This design was run with a modified .lib file in place of the original IHP SG13G2 PDK's. Gate delays, capacitances and power were changed (see the excerpt below), so these are not the results of the original IHP SG13G2. The PDK's .lef, .gds and wire RC files are unchanged.

File: src/rtl/uart_pkg.sv
// uart_pkg: parity modes and frame-FSM states shared by the UART transmitter and receiver.
package uart_pkg;
    localparam int PAR_NONE = 0;
    localparam int PAR_ODD  = 1;
    localparam int PAR_EVEN = 2;
    typedef enum logic [2:0] {S_IDLE, S_START, S_DATA, S_PARITY, S_STOP} state_t;
endpackage

File: src/rtl/uart_fifo.sv
// uart_fifo: synchronous first-word-fall-through FIFO with full/empty/level, shared by TX and RX.
module uart_fifo #(
    parameter int WIDTH = 8,
    parameter int DEPTH = 4
) (
    input  logic                     sysclk_in,
    input  logic                     rst_in,
    input  logic                     push,
    input  logic                     pop,
    input  logic [WIDTH-1:0]         din,
    output logic [WIDTH-1:0]         dout,
    output logic                     full,
    output logic                     empty,
    output logic [$clog2(DEPTH):0]   level
);
    localparam int AW = $clog2(DEPTH);
    logic [WIDTH-1:0] mem [DEPTH];
    logic [AW-1:0] wr_ptr, rd_ptr;
    logic do_push, do_pop;
    assign do_push = push && !full;
    assign do_pop  = pop && !empty;
    assign full    = level == (AW+1)'(DEPTH);
    assign empty   = level == '0;
    assign dout    = mem[rd_ptr];
    always_ff @(posedge sysclk_in or posedge rst_in)
        if (rst_in) begin
            wr_ptr <= '0;
            rd_ptr <= '0;
            level  <= '0;
        end else begin
            if (do_push) wr_ptr <= wr_ptr + 1'b1;
            if (do_pop) rd_ptr <= rd_ptr + 1'b1;
            level <= level + (AW+1)'(do_push) - (AW+1)'(do_pop);
        end
    // Storage needs no reset: flushing is done by clearing the pointers.
    always_ff @(posedge sysclk_in)
        if (do_push) mem[wr_ptr] <= din;
endmodule

File: src/rtl/uart_tx_frame.sv
// uart_tx_frame: FIFO-fed UART transmitter with configurable data width, parity and stop bits,
// timed by an oversampled baud pulse; frames go out back-to-back while words are queued.
module uart_tx_frame import uart_pkg::*; #(
    parameter int DATA_BITS    = 8,
    parameter int PARITY       = 0,
    parameter int STOP_BITS    = 1,
    parameter int OVERSAMPLING = 8,
    parameter int FIFO_DEPTH   = 4
) (
    input  logic                            sysclk_in,
    input  logic                            rst_in,
    input  logic                            baudpulse_in,
    input  logic                            tx_valid_in,
    input  logic [DATA_BITS-1:0]            tx_data_in,
    output logic                            tx_ready_out,
    output logic                            tx_serial_out,
    output logic                            tx_busy_out,
    output logic                            tx_done_out,
    output logic [$clog2(FIFO_DEPTH):0]     fifo_level_out
);
    localparam int TW = $clog2(OVERSAMPLING);
    localparam int BW = $clog2(DATA_BITS) + 1;
    state_t state_q, state_d;
    logic [TW-1:0] tick_q, tick_d;
    logic [BW-1:0] bit_q, bit_d;
    logic [DATA_BITS-1:0] shift_q, shift_d, fifo_dout;
    logic par_q, par_d, load, done_d, serial_d, full, empty, tick_end;
    uart_fifo #(.WIDTH(DATA_BITS), .DEPTH(FIFO_DEPTH)) u_fifo (
        .sysclk_in (sysclk_in),
        .rst_in    (rst_in),
        .push      (tx_valid_in),
        .pop       (load),
        .din       (tx_data_in),
        .dout      (fifo_dout),
        .full      (full),
        .empty     (empty),
        .level     (fifo_level_out)
    );
    assign tx_ready_out = !full;
    assign tick_end = baudpulse_in && tick_q == TW'(OVERSAMPLING - 1);
    always_comb begin
        state_d = state_q;
        tick_d  = baudpulse_in ? (tick_end ? '0 : tick_q + 1'b1) : tick_q;
        bit_d   = bit_q;
        shift_d = shift_q;
        par_d   = par_q;
        load    = 1'b0;
        done_d  = 1'b0;
        case (state_q)
            S_IDLE: begin
                tick_d = '0;
                if (baudpulse_in && !empty) begin
                    load    = 1'b1;
                    state_d = S_START;
                end
            end
            S_START: if (tick_end) state_d = S_DATA;
            S_DATA: if (tick_end) begin
                shift_d = shift_q >> 1;
                bit_d   = bit_q + 1'b1;
                if (bit_q == BW'(DATA_BITS - 1)) begin
                    bit_d   = '0;
                    state_d = PARITY != PAR_NONE ? S_PARITY : S_STOP;
                end
            end
            S_PARITY: if (tick_end) state_d = S_STOP;
            S_STOP: if (tick_end) begin
                bit_d = bit_q + 1'b1;
                if (bit_q == BW'(STOP_BITS - 1)) begin
                    bit_d   = '0;
                    done_d  = 1'b1;
                    load    = !empty;
                    state_d = empty ? S_IDLE : S_START;
                end
            end
            default: state_d = S_IDLE;
        endcase
        // Parity is taken from the whole word at load, before shifting destroys it.
        if (load) begin
            shift_d = fifo_dout;
            par_d   = PARITY == PAR_EVEN ? ^fifo_dout : ~^fifo_dout;
            tick_d  = '0;
            bit_d   = '0;
        end
        serial_d = state_d == S_START  ? 1'b0 :
                   state_d == S_DATA   ? shift_d[0] :
                   state_d == S_PARITY ? par_d : 1'b1;
    end
    always_ff @(posedge sysclk_in or posedge rst_in)
        if (rst_in) begin
            state_q       <= S_IDLE;
            tick_q        <= '0;
            bit_q         <= '0;
            shift_q       <= '0;
            par_q         <= 1'b0;
            tx_serial_out <= 1'b1;
            tx_busy_out   <= 1'b0;
            tx_done_out   <= 1'b0;
        end else begin
            state_q       <= state_d;
            tick_q        <= tick_d;
            bit_q         <= bit_d;
            shift_q       <= shift_d;
            par_q         <= par_d;
            tx_serial_out <= serial_d;
            tx_busy_out   <= state_d != S_IDLE;
            tx_done_out   <= done_d;
        end
endmodule
File: config.mk
export PLATFORM = ihp-sg13g2
export DESIGN_NAME = uart_tx_frame
export DESIGN_NICKNAME = d
export VERILOG_FILES = /design/src/rtl/uart_pkg.sv /design/src/rtl/uart_fifo.sv /design/src/rtl/uart_tx_frame.sv
export SDC_FILE = /design/constraint.sdc
export NUM_CORES = 1
export LEC_CHECK = 0
export BUFFER_PORTS_ARGS = -buffer_cell sg13g2_buf_2
export CORE_UTILIZATION = 59
export CTS_CLUSTER_DIAMETER = 30
export DETAILED_ROUTE_END_ITERATION = 6
export LIB_FILES = /design/modified/sg13g2_stdcell_typ_1p20V_25C.lib
export PLACE_DENSITY = 0.87
export REMOVE_ABC_BUFFERS = 1
export SYNTH_ARGS = -nofsm -noshare
export SYNTH_HDL_FRONTEND = slang
export SYNTH_SLANG_ARGS = --single-unit
File: constraint.sdc
create_clock -name sysclk_in -period 1.8 [get_ports sysclk_in]
set_input_delay 0.36 -clock sysclk_in [delete_from_list [all_inputs] [get_ports sysclk_in]]
set_output_delay 0.36 -clock sysclk_in [all_outputs]
set_load 0.1 [all_outputs]
File: ihp-sg13g2_excerpts/config.mk
# From ihp-sg13g2/config.mk (excerpt)
# A value set with ?= is a default, which the design's own settings replace.
export DONT_USE_CELLS += \
sg13g2_lgcp_1 \
sg13g2_sighold \
sg13g2_slgcp_1 \
sg13g2_dfrbp_2
export IO_PLACER_V ?= Metal2
export IO_PLACER_H ?= Metal3
export MIN_ROUTING_LAYER    ?= Metal2
export MAX_ROUTING_LAYER    ?= Metal5
File: ihp-sg13g2_excerpts/tech.lef
# From ihp-sg13g2/lef/sg13g2_tech.lef (excerpt)
LAYER Metal1
  TYPE ROUTING ;
  DIRECTION HORIZONTAL ;
  PITCH 0.42 ;
  WIDTH 0.16 ;
END Metal1
LAYER Metal2
  TYPE ROUTING ;
  DIRECTION VERTICAL ;
  PITCH 0.48 ;
  WIDTH 0.20 ;
END Metal2
LAYER Metal3
  TYPE ROUTING ;
  DIRECTION HORIZONTAL ;
  PITCH 0.42 ;
  WIDTH 0.20 ;
END Metal3
LAYER Metal4
  TYPE ROUTING ;
  DIRECTION VERTICAL ;
  PITCH 0.48 ;
  WIDTH 0.20 ;
END Metal4
LAYER Metal5
  TYPE ROUTING ;
  DIRECTION HORIZONTAL ;
  PITCH 0.42 ;
  WIDTH 0.20 ;
END Metal5
# From ihp-sg13g2/lef/sg13g2_stdcell.lef (excerpt)
SITE CoreSite
  CLASS CORE ;
  SIZE 0.48 BY 3.78 ;
END CoreSite
File: ihp-sg13g2_excerpts/setRC.tcl
# From ihp-sg13g2/setRC.tcl (excerpt)
# kohm/um and pF/um, for estimates until the routed wires are extracted.
set_layer_rc -layer Metal2 -resistance 2.53519E-03 -capacitance 1.69121E-04
set_layer_rc -layer Metal3 -resistance 1.54329E-03 -capacitance 1.82832E-04
set_layer_rc -layer Metal4 -resistance 6.31424E-04 -capacitance 1.66454E-04
set_layer_rc -layer Metal5 -resistance 6.84051E-04 -capacitance 8.57431E-05
set_wire_rc -signal -resistance 2.07259E-03 -capacitance 1.73072E-04
set_wire_rc -clock -resistance 2.48603E-03 -capacitance 1.44812E-04
File: ihp-sg13g2_excerpts/modified/cells.lib
/* modified .lib: these are not the original PDK's values */
/* Excerpt of the modified library that the flow read. Cells: for some kinds of gate, the type with
   the most instances after synthesis of the first run. It also covers part of the worst setup path
   after layout of the first run. Delay tables are given for some arcs of that path, cut to the rows
   and columns near its slews and loads. Of an arc's conditions, only those that set its delay on
   the path are kept. Further tables are examples, with their first few index points only. Other
   cells, attributes and tables are omitted. */
/* /design/modified/sg13g2_stdcell_typ_1p20V_25C.lib (modified) */
library (sg13g2_stdcell_typ_1p20V_25C) {
  delay_model : table_lookup;
  capacitive_load_unit (1,pf);
  leakage_power_unit : "1pW";
  time_unit : "1ns";
  voltage_unit : "1V";
  input_threshold_pct_fall : 50;
  input_threshold_pct_rise : 50;
  nom_voltage : 1.2;
  output_threshold_pct_fall : 50;
  output_threshold_pct_rise : 50;
  slew_lower_threshold_pct_fall : 20;
  slew_lower_threshold_pct_rise : 20;
  slew_upper_threshold_pct_fall : 80;
  slew_upper_threshold_pct_rise : 80;
  power_lut_template (POWER_7x7ds1) {
    variable_1 : input_transition_time;
    variable_2 : total_output_net_capacitance;
  }
  lu_table_template (TIMING_DELAY_7x7ds1) {
    variable_1 : input_net_transition;
    variable_2 : total_output_net_capacitance;
  }
  power_lut_template (passive_POWER_7x1ds1) {
    variable_1 : input_transition_time;
  }
  cell (sg13g2_a22oi_1) {
    area : 10.8486;
    cell_leakage_power : 297.171;
    pin (Y) {
      direction : "output";
      function : "!((A1*A2)+(B1*B2))";
      max_capacitance : 0.3;
      timing () {
        related_pin : "A1";
        timing_sense : negative_unate;
        timing_type : combinational;
        cell_rise (TIMING_DELAY_7x7ds1) {
          index_1 ("0.0186, 0.0966");
          index_2 ("0.001, 0.0234, 0.039");
          values ( \
            "0.0432602, 0.14844, 0.220593", \
            "0.0656224, 0.175085, 0.247536" \
          );
        }
      }
    }
    pin (A1) {
      direction : "input";
      capacitance : 0.00245185;
    }
    pin (A2) {
      direction : "input";
      capacitance : 0.0024456;
    }
    pin (B1) {
      direction : "input";
      capacitance : 0.00239992;
    }
    pin (B2) {
      direction : "input";
      capacitance : 0.00238216;
    }
  }
  cell (sg13g2_and4_1) {
    area : 14.5152;
    cell_leakage_power : 229.383;
    pin (X) {
      direction : "output";
      function : "(A*B*C*D)";
      max_capacitance : 0.3;
      timing () {
        related_pin : "A";
        timing_sense : positive_unate;
        timing_type : combinational;
        cell_rise (TIMING_DELAY_7x7ds1) {
          index_1 ("0.0186, 0.0966, 0.174");
          index_2 ("0.001, 0.0234");
          values ( \
            "0.0728211, 0.125856", \
            "0.0920704, 0.145544", \
            "0.107792, 0.161853" \
          );
        }
      }
    }
    pin (A) {
      direction : "input";
      capacitance : 0.00182472;
    }
    pin (B) {
      direction : "input";
      capacitance : 0.00192176;
    }
    pin (C) {
      direction : "input";
      capacitance : 0.00191822;
    }
    pin (D) {
      direction : "input";
      capacitance : 0.00192435;
    }
  }
  cell (sg13g2_buf_1) {
    area : 7.2576;
    cell_leakage_power : 298.959;
    pin (X) {
      direction : "output";
      function : "A";
      max_capacitance : 0.3;
      timing () {
        related_pin : "A";
        timing_sense : positive_unate;
        timing_type : combinational;
        cell_rise (TIMING_DELAY_7x7ds1) {
          index_1 ("0.174, 0.3294");
          index_2 ("0.001, 0.0234, 0.039");
          values ( \
            "0.0643486, 0.105883, 0.132893", \
            "0.082403, 0.125676, 0.152635" \
          );
        }
      }
    }
    pin (A) {
      direction : "input";
      capacitance : 0.00183335;
    }
  }
  cell (sg13g2_dfrbpq_1) {
    area : 48.9888;
    cell_leakage_power : 704.512;
    pin (Q) {
      direction : "output";
      function : "IQ";
      max_capacitance : 0.3;
      timing () {
        related_pin : "CLK";
        timing_sense : non_unate;
        timing_type : rising_edge;
        cell_rise (TIMING_DELAY_7x7ds1) {
          index_1 ("0.0186, 0.0966");
          index_2 ("0.0648, 0.108, 0.18");
          values ( \
            "0.245822, 0.333087, 0.478487", \
            "0.273492, 0.360815, 0.506307" \
          );
        }
      }
    }
    pin (CLK) {
      direction : "input";
      capacitance : 0.0026035;
      internal_power () {
        rise_power (passive_POWER_7x1ds1) {
          index_1 ("0.0186, 0.0966");
          values ( \
            "0.0117096, 0.0113001" \
          );
        }
      }
    }
    pin (D) {
      direction : "input";
      capacitance : 0.00133444;
    }
    pin (RESET_B) {
      direction : "input";
      capacitance : 0.00478146;
    }
    ff (IQ,IQN) {
      clear : "RESET_B'";
      clocked_on : "CLK";
      next_state : "D";
    }
  }
  cell (sg13g2_inv_1) {
    area : 5.4432;
    cell_leakage_power : 115.296;
    pin (Y) {
      direction : "output";
      function : "!(A)";
      max_capacitance : 0.3;
      timing () {
        related_pin : "A";
        timing_sense : negative_unate;
        timing_type : combinational;
        cell_rise (TIMING_DELAY_7x7ds1) {
          index_1 ("0.0186, 0.0966");
          index_2 ("0.001, 0.0234");
          values ( \
            "0.0150122, 0.0619747", \
            "0.0290784, 0.0929867" \
          );
        }
      }
    }
    pin (A) {
      direction : "input";
      capacitance : 0.00272408;
    }
  }
  cell (sg13g2_mux2_1) {
    area : 18.144;
    cell_leakage_power : 500.068;
    pin (X) {
      direction : "output";
      function : "(!S*A0)+(S*A1)";
      max_capacitance : 0.3;
      timing () {
        related_pin : "A1";
        timing_sense : positive_unate;
        timing_type : combinational;
        cell_fall (TIMING_DELAY_7x7ds1) {
          index_1 ("0.0186, 0.0966");
          index_2 ("0.001, 0.0234");
          values ( \
            "0.0940837, 0.166615", \
            "0.124815, 0.198304" \
          );
        }
      }
      internal_power () {
        related_pin : "S";
        rise_power (POWER_7x7ds1) {
          index_1 ("0.0186, 0.0966, 0.174");
          index_2 ("0.001, 0.0234");
          values ( \
            "0.00825986, 0.00860621", \
            "0.00817674, 0.00850552", \
            "0.00814835, 0.0084127" \
          );
        }
      }
    }
    pin (A0) {
      direction : "input";
      capacitance : 0.00247469;
    }
    pin (A1) {
      direction : "input";
      capacitance : 0.0025673;
    }
    pin (S) {
      direction : "input";
      capacitance : 0.00449478;
    }
  }
  cell (sg13g2_nand2_1) {
    area : 7.2576;
    cell_leakage_power : 173.866;
    pin (Y) {
      direction : "output";
      function : "!(A*B)";
      max_capacitance : 0.3;
      timing () {
        related_pin : "A";
        timing_sense : negative_unate;
        timing_type : combinational;
        cell_rise (TIMING_DELAY_7x7ds1) {
          index_1 ("0.0186, 0.0966, 0.174");
          index_2 ("0.001, 0.0234, 0.039");
          values ( \
            "0.0193103, 0.0738313, 0.110582", \
            "0.0371498, 0.110086, 0.148147", \
            "0.0460524, 0.138812, 0.181419" \
          );
        }
      }
    }
    pin (A) {
      direction : "input";
      capacitance : 0.00216445;
    }
    pin (B) {
      direction : "input";
      capacitance : 0.00223359;
    }
  }
  cell (sg13g2_nor2_1) {
    area : 7.2576;
    cell_leakage_power : 220.577;
    pin (Y) {
      direction : "output";
      function : "!(A+B)";
      max_capacitance : 0.3;
      timing () {
        related_pin : "A";
        timing_sense : negative_unate;
        timing_type : combinational;
        cell_rise (TIMING_DELAY_7x7ds1) {
          index_1 ("0.0186, 0.0966, 0.174");
          index_2 ("0.001, 0.0234, 0.039");
          values ( \
            "0.0281051, 0.115854, 0.176006", \
            "0.0439591, 0.136707, 0.197061", \
            "0.0525736, 0.154901, 0.216025" \
          );
        }
      }
    }
    pin (A) {
      direction : "input";
      capacitance : 0.00325353;
    }
    pin (B) {
      direction : "input";
      capacitance : 0.00312339;
    }
  }
  cell (sg13g2_o21ai_1) {
    area : 9.072;
    cell_leakage_power : 210.222;
    pin (Y) {
      direction : "output";
      function : "!((A1+A2)*B1)";
      max_capacitance : 0.3;
      timing () {
        related_pin : "A1";
        timing_sense : negative_unate;
        timing_type : combinational;
        cell_rise (TIMING_DELAY_7x7ds1) {
          index_1 ("0.0186, 0.0966");
          index_2 ("0.001, 0.0234, 0.039");
          values ( \
            "0.0360944, 0.120759, 0.178731", \
            "0.0514881, 0.138257, 0.196383" \
          );
        }
      }
    }
    pin (A1) {
      direction : "input";
      capacitance : 0.00377614;
    }
    pin (A2) {
      direction : "input";
      capacitance : 0.00374147;
    }
    pin (B1) {
      direction : "input";
      capacitance : 0.00359479;
    }
  }
  cell (sg13g2_or2_1) {
    area : 9.072;
    cell_leakage_power : 319.408;
    pin (X) {
      direction : "output";
      function : "(A+B)";
      max_capacitance : 0.3;
      timing () {
        related_pin : "A";
        timing_sense : positive_unate;
        timing_type : combinational;
        cell_rise (TIMING_DELAY_7x7ds1) {
          index_1 ("0.0186, 0.0966, 0.174");
          index_2 ("0.001, 0.0234, 0.039");
          values ( \
            "0.0496027, 0.10766, 0.145881", \
            "0.0823068, 0.140825, 0.179092", \
            "0.103397, 0.16268, 0.200912" \
          );
        }
      }
    }
    pin (A) {
      direction : "input";
      capacitance : 0.00271563;
    }
    pin (B) {
      direction : "input";
      capacitance : 0.00252683;
    }
  }
  cell (sg13g2_tiehi) {
    area : 7.2576;
    cell_leakage_power : 119.036;
    pin (L_HI) {
      direction : "output";
      function : "1";
    }
  }
  cell (sg13g2_xnor2_1) {
    area : 14.5152;
    cell_leakage_power : 296.046;
    pin (Y) {
      direction : "output";
      function : "!(A^B)";
      max_capacitance : 0.3;
      timing () {
        related_pin : "A";
        timing_sense : positive_unate;
        timing_type : combinational;
        when : "B";
        cell_fall (TIMING_DELAY_7x7ds1) {
          index_1 ("0.0186, 0.0966");
          index_2 ("0.001, 0.0234, 0.039");
          values ( \
            "0.0669214, 0.157873, 0.218293", \
            "0.10033, 0.191472, 0.252033" \
          );
        }
      }
      timing () {
        related_pin : "B";
        timing_sense : positive_unate;
        timing_type : combinational;
        when : "A";
        cell_fall (TIMING_DELAY_7x7ds1) {
          index_1 ("0.0186, 0.0966, 0.174");
          index_2 ("0.001, 0.0234");
          values ( \
            "0.0676235, 0.153399", \
            "0.0977205, 0.185764", \
            "0.117263, 0.206394" \
          );
        }
      }
      internal_power () {
        related_pin : "B";
        rise_power (POWER_7x7ds1) {
          index_1 ("0.0186, 0.0966");
          index_2 ("0.001, 0.0234");
          values ( \
            "0.00835239, 0.00831768", \
            "0.00799834, 0.00816388" \
          );
        }
      }
    }
    pin (A) {
      direction : "input";
      capacitance : 0.00505961;
    }
    pin (B) {
      direction : "input";
      capacitance : 0.00457948;
    }
  }
}
The following results are with the modified .lib, not the original.
# Word-level counts from Yosys, hierarchy flattened
# Memory sizes are Yosys's and may differ from the RTL's.
# Cells that the tools add are included.
[word_totals] n_memories=1 latch_bits=0 rom_bits=0 inputBits=12 output_inout_bits=7 elab_cells=83 reg_bits=29 ram_bits=32
[op_classes] muxes=35 n_div=0 n_addsub=6 n_bitwise=0 n_shift=0 reduce_logical=17 eq_ne=12 order_cmp=0 n_mul=0
[memory_table] name="u_fifo.mem" words=4 word_bits=8 read_ports=1 rd_clocked_by_memory_dff=0 write_ports=1 line_no="uart_fifo.sv:17" source="logic [WIDTH-1:0] mem [DEPTH];"
[ops] cell="2-to-1 mux 3 bit" n=11
[ops] cell="2-to-1 mux 8 bit" n=3
[ops] cell="2-to-1 mux 4 bit" n=5
[ops] cell="case mux 3 bit (5 select lines)" n=1
[ops] cell="2-to-1 mux 1 bit" n=13
[ops] cell="equality test 3 x 2 -> 1 bit (second input constant)" n=4
[ops] cell="equality test 3 bit (second input constant)" n=3
[ops] cell="nonzero test 3 bit" n=3
[ops] cell="case mux 4 bit (2 select lines)" n=1
[ops] cell="XNOR reduction 8 bit" n=1
[ops] cell="equality test 3 x 1 -> 1 bit (second input constant)" n=2
[ops] cell="zero test 3 bit" n=2
[ops] cell="!= test 3 x 2 -> 1 bit (second input constant)" n=2
[ops] cell="adder 2 x 1 -> 2 bit (second input constant)" n=2
[ops] cell="adder 4 x 1 -> 4 bit (second input constant)" n=1
[ops] cell="equality test 4 x 3 -> 1 bit (second input constant)" n=1
[ops] cell="logical AND 1 bit" n=4
[ops] cell="zero test 4 bit" n=1
[ops] cell="nonzero test 2 bit" n=2
[ops] cell="adder 3 x 1 -> 3 bit" n=1
[ops] cell="adder 3 x 1 -> 3 bit (second input constant)" n=1
[ops] cell="AND reduction 3 bit" n=1
[ops] cell="subtractor 3 x 1 -> 3 bit" n=1
[ops] cell="zero test 1 bit" n=2
[ops] cell="other kinds (2)" n=2

# Depth between registers and ports, before layout
# Gate-level depths: netlist of the first run.
[logic_depth] depth_word=9 mapped_depth=8 depth_no_buf=5

# Hierarchy
# From an unflattened synthesis of the first run, not the netlist that was laid out.
[hier_totals] cells_unflattened=260 hier_area_um2=5481.0
[by_module_without_submodules] mod="uart_fifo" area_each_um2=3316.7 seq_area_each_um2=1910.6 instances=1 cells_per_inst=127
[by_module_without_submodules] mod="uart_tx_frame" area_each_um2=2164.2 seq_area_each_um2=1077.8 instances=1 cells_per_inst=133

# Worst setup path before layout of the first run
# Ideal clock, no wire load.
[synth_path] path_type="flip-flop to flip-flop" start="register u_fifo.level[0]" end="memory u_fifo.mem[0][0]" path_buffers=1 path_slack_ns=0.476 path_stages_with_launch=7 setup_ns=0.088 t_required_ns=1.712 arrival_time_ns=1.236 path_cell_list="dfrbpq_1 -> buf_1 -> nor2_1 -> nand2_1 -> nand2_1 -> nor3_2 -> mux2_1"
[synth_between] elab_chain_cells=5
[synth_lines] element="start, declared" line_no="uart_fifo.sv:14" source="output logic [$clog2(DEPTH):0] level"
[synth_lines] element="start signal, assigned" line_no="uart_fifo.sv:33" source="level <= level + (AW+1)'(do_push) - (AW+1)'(do_pop);"
[synth_lines] element="equality test 3 bit" line_no="uart_fifo.sv:22" source="assign full = level == (AW+1)'(DEPTH);"
[synth_lines] element="zero test 1 bit"
[synth_lines] element="net tx_ready_out" line_no="uart_tx_frame.sv:15" source="output logic tx_ready_out,"
[synth_lines] element="logical AND 1 bit" line_no="uart_fifo.sv:20" source="assign do_push = push && !full;"
[synth_lines] element="2-to-1 mux 1 bit" line_no="uart_fifo.sv:37" source="if (do_push) mem[wr_ptr] <= din;"
[synth_lines] element="2-to-1 mux 1 bit (not written as such)" line_no="uart_fifo.sv:37"
[synth_lines] element="end, declared" line_no="uart_fifo.sv:17"
# The timed path passes the listed nets, and every way through them passes these cells.

# Worst setup path in the final report of the first run
[layout_path] start="register u_fifo.rd_ptr[0]" end="register par_q"
[layout_between] elab_chain_cells=3
[layout_lines] element="start, declared" line_no="uart_fifo.sv:18" source="logic [AW-1:0] wr_ptr, rd_ptr;"
[layout_lines] element="start signal, assigned" line_no="uart_fifo.sv:32" source="if (do_pop) rd_ptr <= rd_ptr + 1'b1;"
[layout_lines] element="memory read (4 x 8 bit)"
[layout_lines] element="XNOR reduction 8 bit" line_no="uart_tx_frame.sv:81" source="par_d = PARITY == PAR_EVEN ? ^fifo_dout : ~^fifo_dout;"
[layout_lines] element="2-to-1 mux 1 bit" line_no="uart_tx_frame.sv:79" source="if (load) begin"
[layout_lines] element="net par_d" line_no="uart_tx_frame.sv:27" source="logic par_q, par_d, load, done_d, serial_d, full, empty, tick_end;"
[layout_lines] element="end signal, assigned" line_no="uart_tx_frame.sv:104" source="par_q <= par_d;"
[layout_lines] element="end, declared" line_no="uart_tx_frame.sv:27"
# The timed path passes the listed nets, and every way through them passes these cells.
# A chain may end at the register's enable or synchronous reset.

# Cells and area after synthesis of the first run, for the excerpt's cell types
[synth_cell_usage] lib_cell="dfrbpq_1" n=61 area_um2=2988.3
[synth_cell_usage] lib_cell="mux2_1" n=39 area_um2=707.6
[synth_cell_usage] lib_cell="inv_1" n=14 area_um2=76.2
[synth_cell_usage] lib_cell="nor2_1" n=13 area_um2=94.3
[synth_cell_usage] lib_cell="xnor2_1" n=12 area_um2=174.2
[synth_cell_usage] lib_cell="nand2_1" n=12 area_um2=87.1
[synth_cell_usage] lib_cell="o21ai_1" n=11 area_um2=99.8
[synth_cell_usage] lib_cell="a22oi_1" n=7 area_um2=75.9
[synth_cell_usage] lib_cell="buf_1" n=7 area_um2=50.8
[synth_cell_usage] lib_cell="or2_1" n=4 area_um2=36.3
[synth_cell_usage] lib_cell="and4_1" n=3 area_um2=43.5
[synth_cell_usage] lib_cell="tiehi" n=1 area_um2=7.3
[synth_cell_usage] lib_cell="other types (18)" n=57 area_um2=887.2
[synth_cell_usage] lib_cell="total" n=241 area_um2=5328.6

# Cell delays on the worst setup path of the routed design of the first run
# Loads are pin plus wire capacitance. Wire resistance can move a delay away from a plain table lookup.
[layout_launch] path_type="flip-flop to flip-flop" launch_clock_arrival_ns=0.1720
[layout_path_arcs] lib_cell="dfrbpq_1" arc="CLK to Q" edge_in_out="rise to rise" input_wire_delay_ns=0.0000 in_slew_ns=0.0159 fanout=8 load_pF=0.0728 cell_delay_ns=0.2604
[layout_path_arcs] lib_cell="buf_1" arc="A to X" edge_in_out="rise to rise" input_wire_delay_ns=0.0006 in_slew_ns=0.2175 fanout=3 load_pF=0.0306 cell_delay_ns=0.1238
[layout_path_arcs] lib_cell="mux4_1" arc="S0 to X" edge_in_out="rise to fall" input_wire_delay_ns=0.0003 in_slew_ns=0.0814 fanout=2 load_pF=0.0120 cell_delay_ns=0.2581
[layout_path_arcs] lib_cell="xnor2_1" arc="B to Y" edge_in_out="fall to fall" input_wire_delay_ns=0.0001 in_slew_ns=0.0630 fanout=1 load_pF=0.0058 cell_delay_ns=0.1034
[layout_path_arcs] lib_cell="xnor2_1" arc="A to Y" edge_in_out="fall to fall" input_wire_delay_ns=0.0000 in_slew_ns=0.0525 fanout=1 load_pF=0.0054 cell_delay_ns=0.0995
[layout_path_arcs] lib_cell="xnor2_1" arc="A to Y" edge_in_out="fall to fall" input_wire_delay_ns=0.0000 in_slew_ns=0.0517 fanout=1 load_pF=0.0031 cell_delay_ns=0.0897
[layout_path_arcs] lib_cell="mux2_1" arc="A1 to X" edge_in_out="fall to fall" input_wire_delay_ns=0.0000 in_slew_ns=0.0406 fanout=1 load_pF=0.0019 cell_delay_ns=0.1057
[layout_path_end] arrival_time_ns=1.2136 t_required_ns=1.8885 path_slack_ns=0.6749

The following results are with the modified .lib, not the original.
==> run metrics, run 1 <==
status finished, violations left; failing checks fanout limit; worst path required time 1890 ps; Die Span Y approximately 130 um; Final Critical Period between 1000 and 1500 ps; slew margin rel. 89.0%; Final Setup Violations 0; non-filler cells, final 311; P&R area growth vs syn 14.2%; Simple-Gate Fraction of Synth Area 9.81%; GR Overflow Total 0; CTS max path bufs 2; largest family of logic cells by synthesized area multiplexers; pins over their fanout limit 1; Worst EP arrival around 1200 ps; I/O pins 19; Hold/Removal Path Class reg -> reg; via count 1931; pin count of the biggest net entering global routing 17; pwr dens just under 1000 nW/um2; htree depth 4; Warnings, synthesis 1; initial cell density of the core 62.1%; root buffer cell buf_4; total CTS buffers 17; final wirelength just under 8000 um; Starting DRT DRC Count 113; DPL Wire Length 5760 um; final net count 322; Final period util a little over three fifths; Compound-Gate Fraction of Synth Area 5.99%; Max VDD drop roughly 5.0 mV; register area share after synthesis 56.1%; Max Cap Viol 0; gpl congestion 0.455; Fmax 889 MHz; Fin. Hold Viols 0; multiplexer share of the synthesized area 19.0%; post-CTS setup buffer count 0; fraction of layout cells with a size suffix above 1 approximately 13%; synthesized cell area 5330 um2; vias in the first global route 1959; startpoint types flip-flop; DRT antenna net count 0; XOR/XNOR share of the synthesized area 4.90%; post_cts resized 0; Worst Skew between 3 and 4 ps; unrepaired setup endpoints after global routing no; CTS tree built; synthesized area per cell around 22 um2; Crit Path Max Fanout 8; DR pass1 iterations 4; core footprint ~8600 um2; Mapped Cells 241; global-route wire length before repair between 10000 and 15000 um; number of inserted diodes 0; Design Power 5870 uW; leakage power 0.397 uW; Inst Count DP 291; Tot GR Track Use 6.89%; final core occ 70.9%; slew of the pin with the lowest slew margin between 200 and 300 ps; Worst-path clk slew 20 ps; average wire per standard cell 25.2 um; later-pin clock latency in the skew report 170 ps; endpoint type of the worst setup path flip-flop; DR vias/cell 6.21; Yosys cell types 30; Setup CP Type reg -> reg; initial antenna violation count 0; max-slew violations 0; die area about 17000 um2; setup TNS 0 ps; hold bufs inserted after CTS 0; CTS Sinks 61; IO Port Bufs 18; Placement Rows 24; die width 130 um; Seq cells post-synth 61; DRC viols 0; Well Taps 0
==> critical path, stage by stage, from the launching register on <==
cell,delay [ps]
dfrbpq_1,260
buf_1,120
mux4_1,260
xnor2_1,100
xnor2_1,100
xnor2_1,90
mux2_1,110
==> where the power goes <==
group	switching (uW)	internal [uW]
Combinational	680	852
Sequential	278	2820
Clock	338	900
Total	1300	4570
==> synth_stat cells <==
library cell,count,area share (%)
nand2_1,12,1.6
nand3b_1,2,0.48
a22oi_1,7,1.4
nand4_1,2,0.41
buf_1,7,0.95
a21o_1,4,0.95
inv_1,14,1.4
nand3_1,5,0.85
xor2_1,6,1.6
buf_16,1,0.85
nor2_1,13,1.8
nor3_2,2,0.61
tiehi,1,0.14
nand2b_1,4,0.68
a21oi_1,7,1.2
nor4_2,1,0.41
or3_1,1,0.24
and4_1,3,0.82
or2_1,4,0.68
a221oi_1,2,0.54
nor3_1,1,0.17
xnor2_1,12,3.3
buf_2,5,0.85
and2_1,3,0.51
nor2b_1,2,0.34
mux2_1,39,13
mux4_1,8,5.7
o21ai_1,11,1.9
nor2_2,1,0.20
dfrbpq_1,61,56
==> layer usage <==
metal	vias up	wire, um	track usage (%)
Metal1	1013	-	-
Metal4	0	285	0
Metal2	866	4420	19.1
Metal3	52	3130	9.71
Metal5	-	0	0
==> cells by family after synthesis <==
| family | after synthesis |
|---|---|
| flip-flops | 61 |
| AND/OR/NAND/NOR | 56 |
| multiplexers | 47 |
| AO/OA/AOI/OAI | 31 |
| buffers and inverters | 27 |
| XOR/XNOR | 18 |
| other | 1 |
==> area by class of cell <==
type	instances	area, um2
clock inverters	3	16.3
repair buffers	32	265
flip-flops and latches	61	2990
fillers	362	2490
multi-input cells	152	2120
tie cells	32	232
clock buffers	17	392
inverters	14	76.2
==> cell usage in the layout (no fill, tap or decap), drive strengths merged <==
cell and instances:
a221oi 2, dfrbpq 61, a21o 4, buf 49, and4 3, nor4 1, mux2 39, nor3 3
nand2 12, mux4 8, nand2b 4, tiehi 32, nand4 2, inv 17, nand3 5, nor2 14
and2 3, or2 4, nand3b 2, or3 1, a21oi 7, nor2b 2, xnor2 12, xor2 6
a22oi 7, o21ai 11
==> per-stage QoR <==
stage                     setup WS, ps  hold WS [ps]  area, um2
final                              675           199       6090
after global routing               570           215       6090
after CTS                          675           201       6090
after detailed placement           611           198       5680
after global placement             637           197       5680
after floorplan                    324           187       5410
==> registers in the layout, indices dropped and copies added, names as in the netlist <==
signal	flops
u_fifo.wr_ptr	2
tick_q	3
tx_busy_out	1
tx_done_out	1
tx_serial_out	1
u_fifo.level	3
u_fifo.mem	32
state_q	3
u_fifo.rd_ptr	2
shift_q	8
bit_q	4
par_q	1
==> final timing paths <==
kind / endpoint / cells after the start / slack [ps] / startpoint
max reg2reg: par_q / 6 / 670 / u_fifo.rd_ptr[0]
max: par_q / 6 / 670 / u_fifo.rd_ptr[0]
min: shift_q[1] / 2 / 200 / shift_q[1]
min reg2reg: shift_q[1] / 2 / 200 / shift_q[1]
min in group asynchronous: tx_serial_out / 2 / 390 / rst_in
max in group asynchronous: shift_q[7] / 5 / 1050 / rst_in
Note: power is estimated with default switching activity, not from simulation.
==> run 2: changes to the inputs <==
- clock period: 1.8 -> 1.1 ns (I/O delays scaled with it)
The following results are with the modified .lib, not the original.
==> run 2 against run 1 <==
- the flow still finishes with violations (fanout limit)
- global-route usage is 0.065 points lower
- power is 64% higher
- maximum frequency is 12% higher
- count of clock-buffer cells in the layout stayed put
- hold slack hardly changed
- routed wire length is 0.88% lower
- highest routed layer unchanged
==> run metrics, run 2 (synthesis gave the netlist of run 1 again) <==
pin count of the biggest net entering global routing 17; register area 2990 um2; DR pass1 iterations 4; post_cts resized 0; Max Cap Viol 0; failing checks fanout limit; CTS max path bufs 2; final core occ a little under three quarters; slew of the pin with the lowest slew margin ~180 ps; Design Power 9640 uW; GR Overflow Total 0; gpl congestion roughly 0.46; DR vias/cell 6.06; die area 16900 um2; most frequent cells in the layout dfrbpq_1 (61), mux2_1 (39), tiehi (32), buf_2 (21), buf_1 (18); Fmax 991 MHz; pwr dens 1570 nW/um2; P&R area growth vs syn 15.3%; number of flip-flops under the largest register name 32; max-slew violations 0; vias in the first global route approximately 2000; number of inserted diodes 0; slew margin rel. 92.9%; Worst EP arrival 1100 ps; Final Setup Violations 0; root buffer cell buf_4; final wirelength 7770 um; Tot GR Track Use 6.83%; Max VDD drop 18.5 mV; Starting DRT DRC Count 76; post-CTS setup buffer count 0; endpoint type of the worst setup path flip-flop; Hold/Removal Path Class reg -> reg; NetSw 2130 uW; biggest registers after layout u_fifo.mem (32), shift_q (8), bit_q (4); htree depth 4; Sw Ratio between 20% and 30%; I/O pins 19; Setup CP Type reg -> reg; pins over their fanout limit 1; initial cell density of the core 62.1%; commonest non-fill, non-tap cell in the layout dfrbpq_1; Fin. Hold Viols 0; Placement Rows 24; final net count 329; Placed Area 5730 um2; area occupied by multi-input gates between 2000 and 2500 um2; Int Power 7510 uW; global-route wire length before repair around 13000 um; CTS Sinks 61; Final Critical Period 1010 ps; sequential share of power between 50% and 60%; initial antenna violation count 0; Die Span Y 130 um; Top reg by flops u_fifo.mem; DPL Wire Length 5770 um; DRC viols 0; Clk pwr share 20.9%; Final period util 91.7%; startpoint types flip-flop; average wire per standard cell 24.4 um; total CTS buffers 17; CTS tree built; fill count 357; DRT antenna net count 0; fraction of layout cells with a size suffix above 1 13.2%; leakage power just under 0.4 uW; later-pin clock latency in the skew report 170 ps; Well Taps 0; Finished Cell Area 6140 um2; hold bufs inserted after CTS 0; combinational share of power 26.8%; die width about 130 um; Crit Path Max Fanout 5; worst path required time 1190 ps; core footprint 8580 um2; status finished, violations left; Worst Skew 1.37 ps; IO Port Bufs 18; via count 1927; Worst-path clk slew 20 ps; unrepaired setup endpoints after global routing no
run 2: changes by cell type in the layout (fill, tap and decap cells not counted), sizes merged:
cell / change
buf: +7
run 2: cell type report:
class	count	area share, %
Clock buffer	17	6.38
Sequential cell	61	48.7
Tie cell	32	3.78
Inverter	14	1.24
Timing Repair Buffer	39	5.23
Clock inverter	3	0.266
Multi-Input combinational cell	152	34.4
run 2: final timing paths:
path / start / to / slack [ps] / cells after the start
worst max-delay path: u_fifo.rd_ptr[0] / par_q / 90 / 6
worst min-delay path: shift_q[2] / shift_q[2] / 200 / 2
worst max register to register: u_fifo.rd_ptr[0] / par_q / 90 / 6
worst min register to register: shift_q[2] / shift_q[2] / 200 / 2
max in group asynchronous: rst_in / bit_q[2] / 670 / 3
min in group asynchronous: rst_in / tick_q[2] / 270 / 2
run 2: through the flow:
step                TNS [ps]  setup slack [ps]  cells  hold WS [ps]
detailed placement         0              75.5    298           196
global placement           0               104    298           195
floorplan              -4340              -237    259           187
finish                     0              91.4    318           198
global route               0              40.6    318           182
CTS                        0              94.7    318           194
run 2: worst max-delay path, cell delays in order, from the launching register on:
cell      delay (ps)
dfrbpq_1         140
buf_2             90
mux4_1           250
xnor2_1          120
xnor2_1          110
xnor2_1           90
mux2_1           110
run 2: power by group through the flow:
stage | logic [uW] | clock network (uW) | registers [uW]
floorplan | 1830 | 0 | 5150
global placement | 2490 | 0 | 5010
detailed placement | 2560 | 0 | 5050
CTS | 2590 | 2030 | 5040
global route | 2790 | 2130 | 5130
finish | 2590 | 2010 | 5040
run 2: per-layer routing:
metal / part of all wire, % / wire length, um / up-vias / track usage (%)
Metal3: 38 / 2940 / 22 / 9.42
Metal4: 1.4 / 111 / 0 / 0
Metal2: 61 / 4720 / 878 / 19.2
Metal5: 0 / 0 / - / 0
Metal1: - / - / 1027 / -
==> run 3: changes to the inputs <==
- ABC_AREA: unset -> 1
- PLACE_DENSITY: 0.87 -> 0.86
The following results are with the modified .lib, not the original.
==> run 3 against run 2 <==
- the run still ends with fanout limit unresolved
- routed wire length rose by 21%
- core utilization down 1.9 points
- flip-flop and latch count unchanged
- critical endpoint is now tx_serial_out
==> run metrics, run 3 <==
DR pass1 iterations 4; register area share after synthesis 50.6%; post_cts resized 0; final net count approximately 530; slew of the pin with the lowest slew margin 231 ps; initial cell density of the core 60.4%; Top reg by flops u_fifo.mem; later-pin clock latency in the skew report 180 ps; synthesized cell area 5900 um2; leakage power 0.451 uW; slew margin rel. 90.8%; biggest registers after layout u_fifo.mem (32), shift_q (8), bit_q (4); vias in the first global route 2756; pin count of the biggest net entering global routing 17; core footprint roughly 10000 um2; hold bufs inserted after CTS 0; via count 2822; most common cell in the netlist nor2_1; synthesized area per cell between 10 and 15 um2; Worst-path clk slew about 20 ps; area occupied by multi-input gates 2510 um2; DRT antenna net count 0; most frequent cells in the layout nor2_1 (112), nand2_1 (73), dfrbpq_1 (61), o21ai_1 (50), inv_1 (48); fraction of layout cells with a size suffix above 1 9.85%; htree depth 4; area leader, netlist dfrbpq_1; final core occ a little over two thirds; pins over their fanout limit 1; Fin. Hold Viols 0; final wirelength roughly 9400 um; Starting DRT DRC Count 213; max-slew violations 0; Well Taps 0; root buffer cell buf_4; die width 135 um; Worst Skew 2.19 ps; failing checks fanout limit; DR vias/cell ~5.4; Tot GR Track Use between 7 and 8%; status finished, violations left; post-CTS setup buffer count 0; startpoint types flip-flop; leading cell types by count after synthesis nor2_1 (113), nand2_1 (73), dfrbpq_1 (61); GR Overflow Total 0; average wire per standard cell 18.2 um; Final WS setup 160 ps; Final period util 85.5%; Final Setup Violations 0; Seq cells post-synth just over 60; Warnings, synthesis 1; CTS tree built; endpoint type of the worst setup path flip-flop; DRC viols 0; DPL Wire Length approximately 7300 um; Area contributors post-synth dfrbpq_1 (51%), nor2_1 (14%), nand2_1 (9.0%); Worst EP arrival 1030 ps; commonest non-fill, non-tap cell in the layout nor2_1; Max VDD drop 17.4 mV; IO Port Bufs 18; pwr dens 1610 nW/um2; Fmax roughly 1100 MHz; P&R area growth vs syn 15.3%; fill count approximately 460; register area 2990 um2; Setup CP Type reg -> reg; gpl congestion between 0.4 and 0.5; Yosys cell types 24; I/O pins 19; Placement Rows 26; number of inserted diodes 0; Mapped Cells about 430; Design Power 10900 uW; CTS max path bufs 2; unrepaired setup endpoints after global routing no; ys flop type dfrbpq_1; worst path required time 1190 ps; Die Span Y 135 um; Hold/Removal Path Class in -> reg; Place WS approximately 120 ps; setup TNS 0 ps; initial antenna violation count 0; Crit Path Max Fanout 8; Max Cap Viol 0; Final Critical Period 940 ps; global-route wire length before repair 15500 um; die area 18200 um2; top cell type's share of synthesized area 50.6%; CTS Sinks 61; number of flip-flops under the largest register name 32; total CTS buffers 17
## run 3: cell types whose count changed in the layout (fill, tap and decap cells not counted), moves of 7 or more
cell	previous run	this run
nand2_1	12	73
nor3_1	1	14
mux4_1	8	0
mux2_1	39	0
inv_1	17	48
a21oi_1	7	19
buf_1	18	27
o21ai_1	11	50
nor2_1	13	112
a22oi_1	7	0
xnor2_1	12	3
## run 3: through the flow
step,hold slack [ps],instance area [um2],instances
2_1_floorplan,185,6000,450
3_3_place_gp,195,6380,498
3_5_place_dp,194,6380,498
4_1_cts,148,6790,518
5_1_grt,145,6800,518
6_report,155,6800,518
## run 3: metal layers
| layer | global-route usage (%) | wire [um] |
|---|---|---|
| Metal2 | 21.1 | 5320 |
| Metal3 | 10.9 | 3750 |
| Metal4 | 0.182 | 352 |
| Metal5 | 0 | 0 |
## run 3: cell families after synthesis
kind of cell              synth area share (%)
buffers and inverters                     6.82
and+or+nand+nor                           30.6
other                                    0.123
AOI/OAI and AO/OA                         10.6
DFF                                       50.6
xor gates and xnor gates                  1.23
## run 3: final timing paths
kind	from	endpoint	slack, ps	cells after the start
max in group asynchronous	rst_in	shift_q[6]	700	3
max	u_fifo.rd_ptr[0]	tx_serial_out	160	14
min in group asynchronous	rst_in	u_fifo.level[2]	230	2
max reg2reg	u_fifo.rd_ptr[0]	tx_serial_out	160	14
min reg2reg	shift_q[7]	shift_q[7]	200	2
min	tx_data_in[2]	u_fifo.mem[1][2]	150	3
## run 3: final cells by class
class | instances | share of cell area (%)
Clock buffer | 17 | 5.76
Clock inverter | 3 | 0.240
Inverter | 49 | 4.03
Multi-Input combinational cell | 308 | 37.0
Sequential cell | 61 | 43.9
Tie cell | 32 | 3.41
Timing Repair Buffer | 48 | 5.68
## run 3: power breakdown
| part | total, uW | internal (uW) | switching, uW |
|---|---|---|---|
| registers | 5080 | 4690 | 391 |
| clock network | 2030 | 1470 | 560 |
| logic | 3820 | 1590 | 2230 |
| total | 10900 | 7750 | 3180 |
## run 3: worst max-delay path, cell delays in order (launching register included)
cell and delay (ps):
dfrbpq_1 160, inv_2 60, buf_1 110, nand2_1 50
nor2b_1 50, nor2_2 60, inv_1 40, nor2_1 40
nor2_1 30, nand2_1 30, nand2_1 50, nor2_1 60
nor3_2 30, nor3_1 60, nor2b_1 20
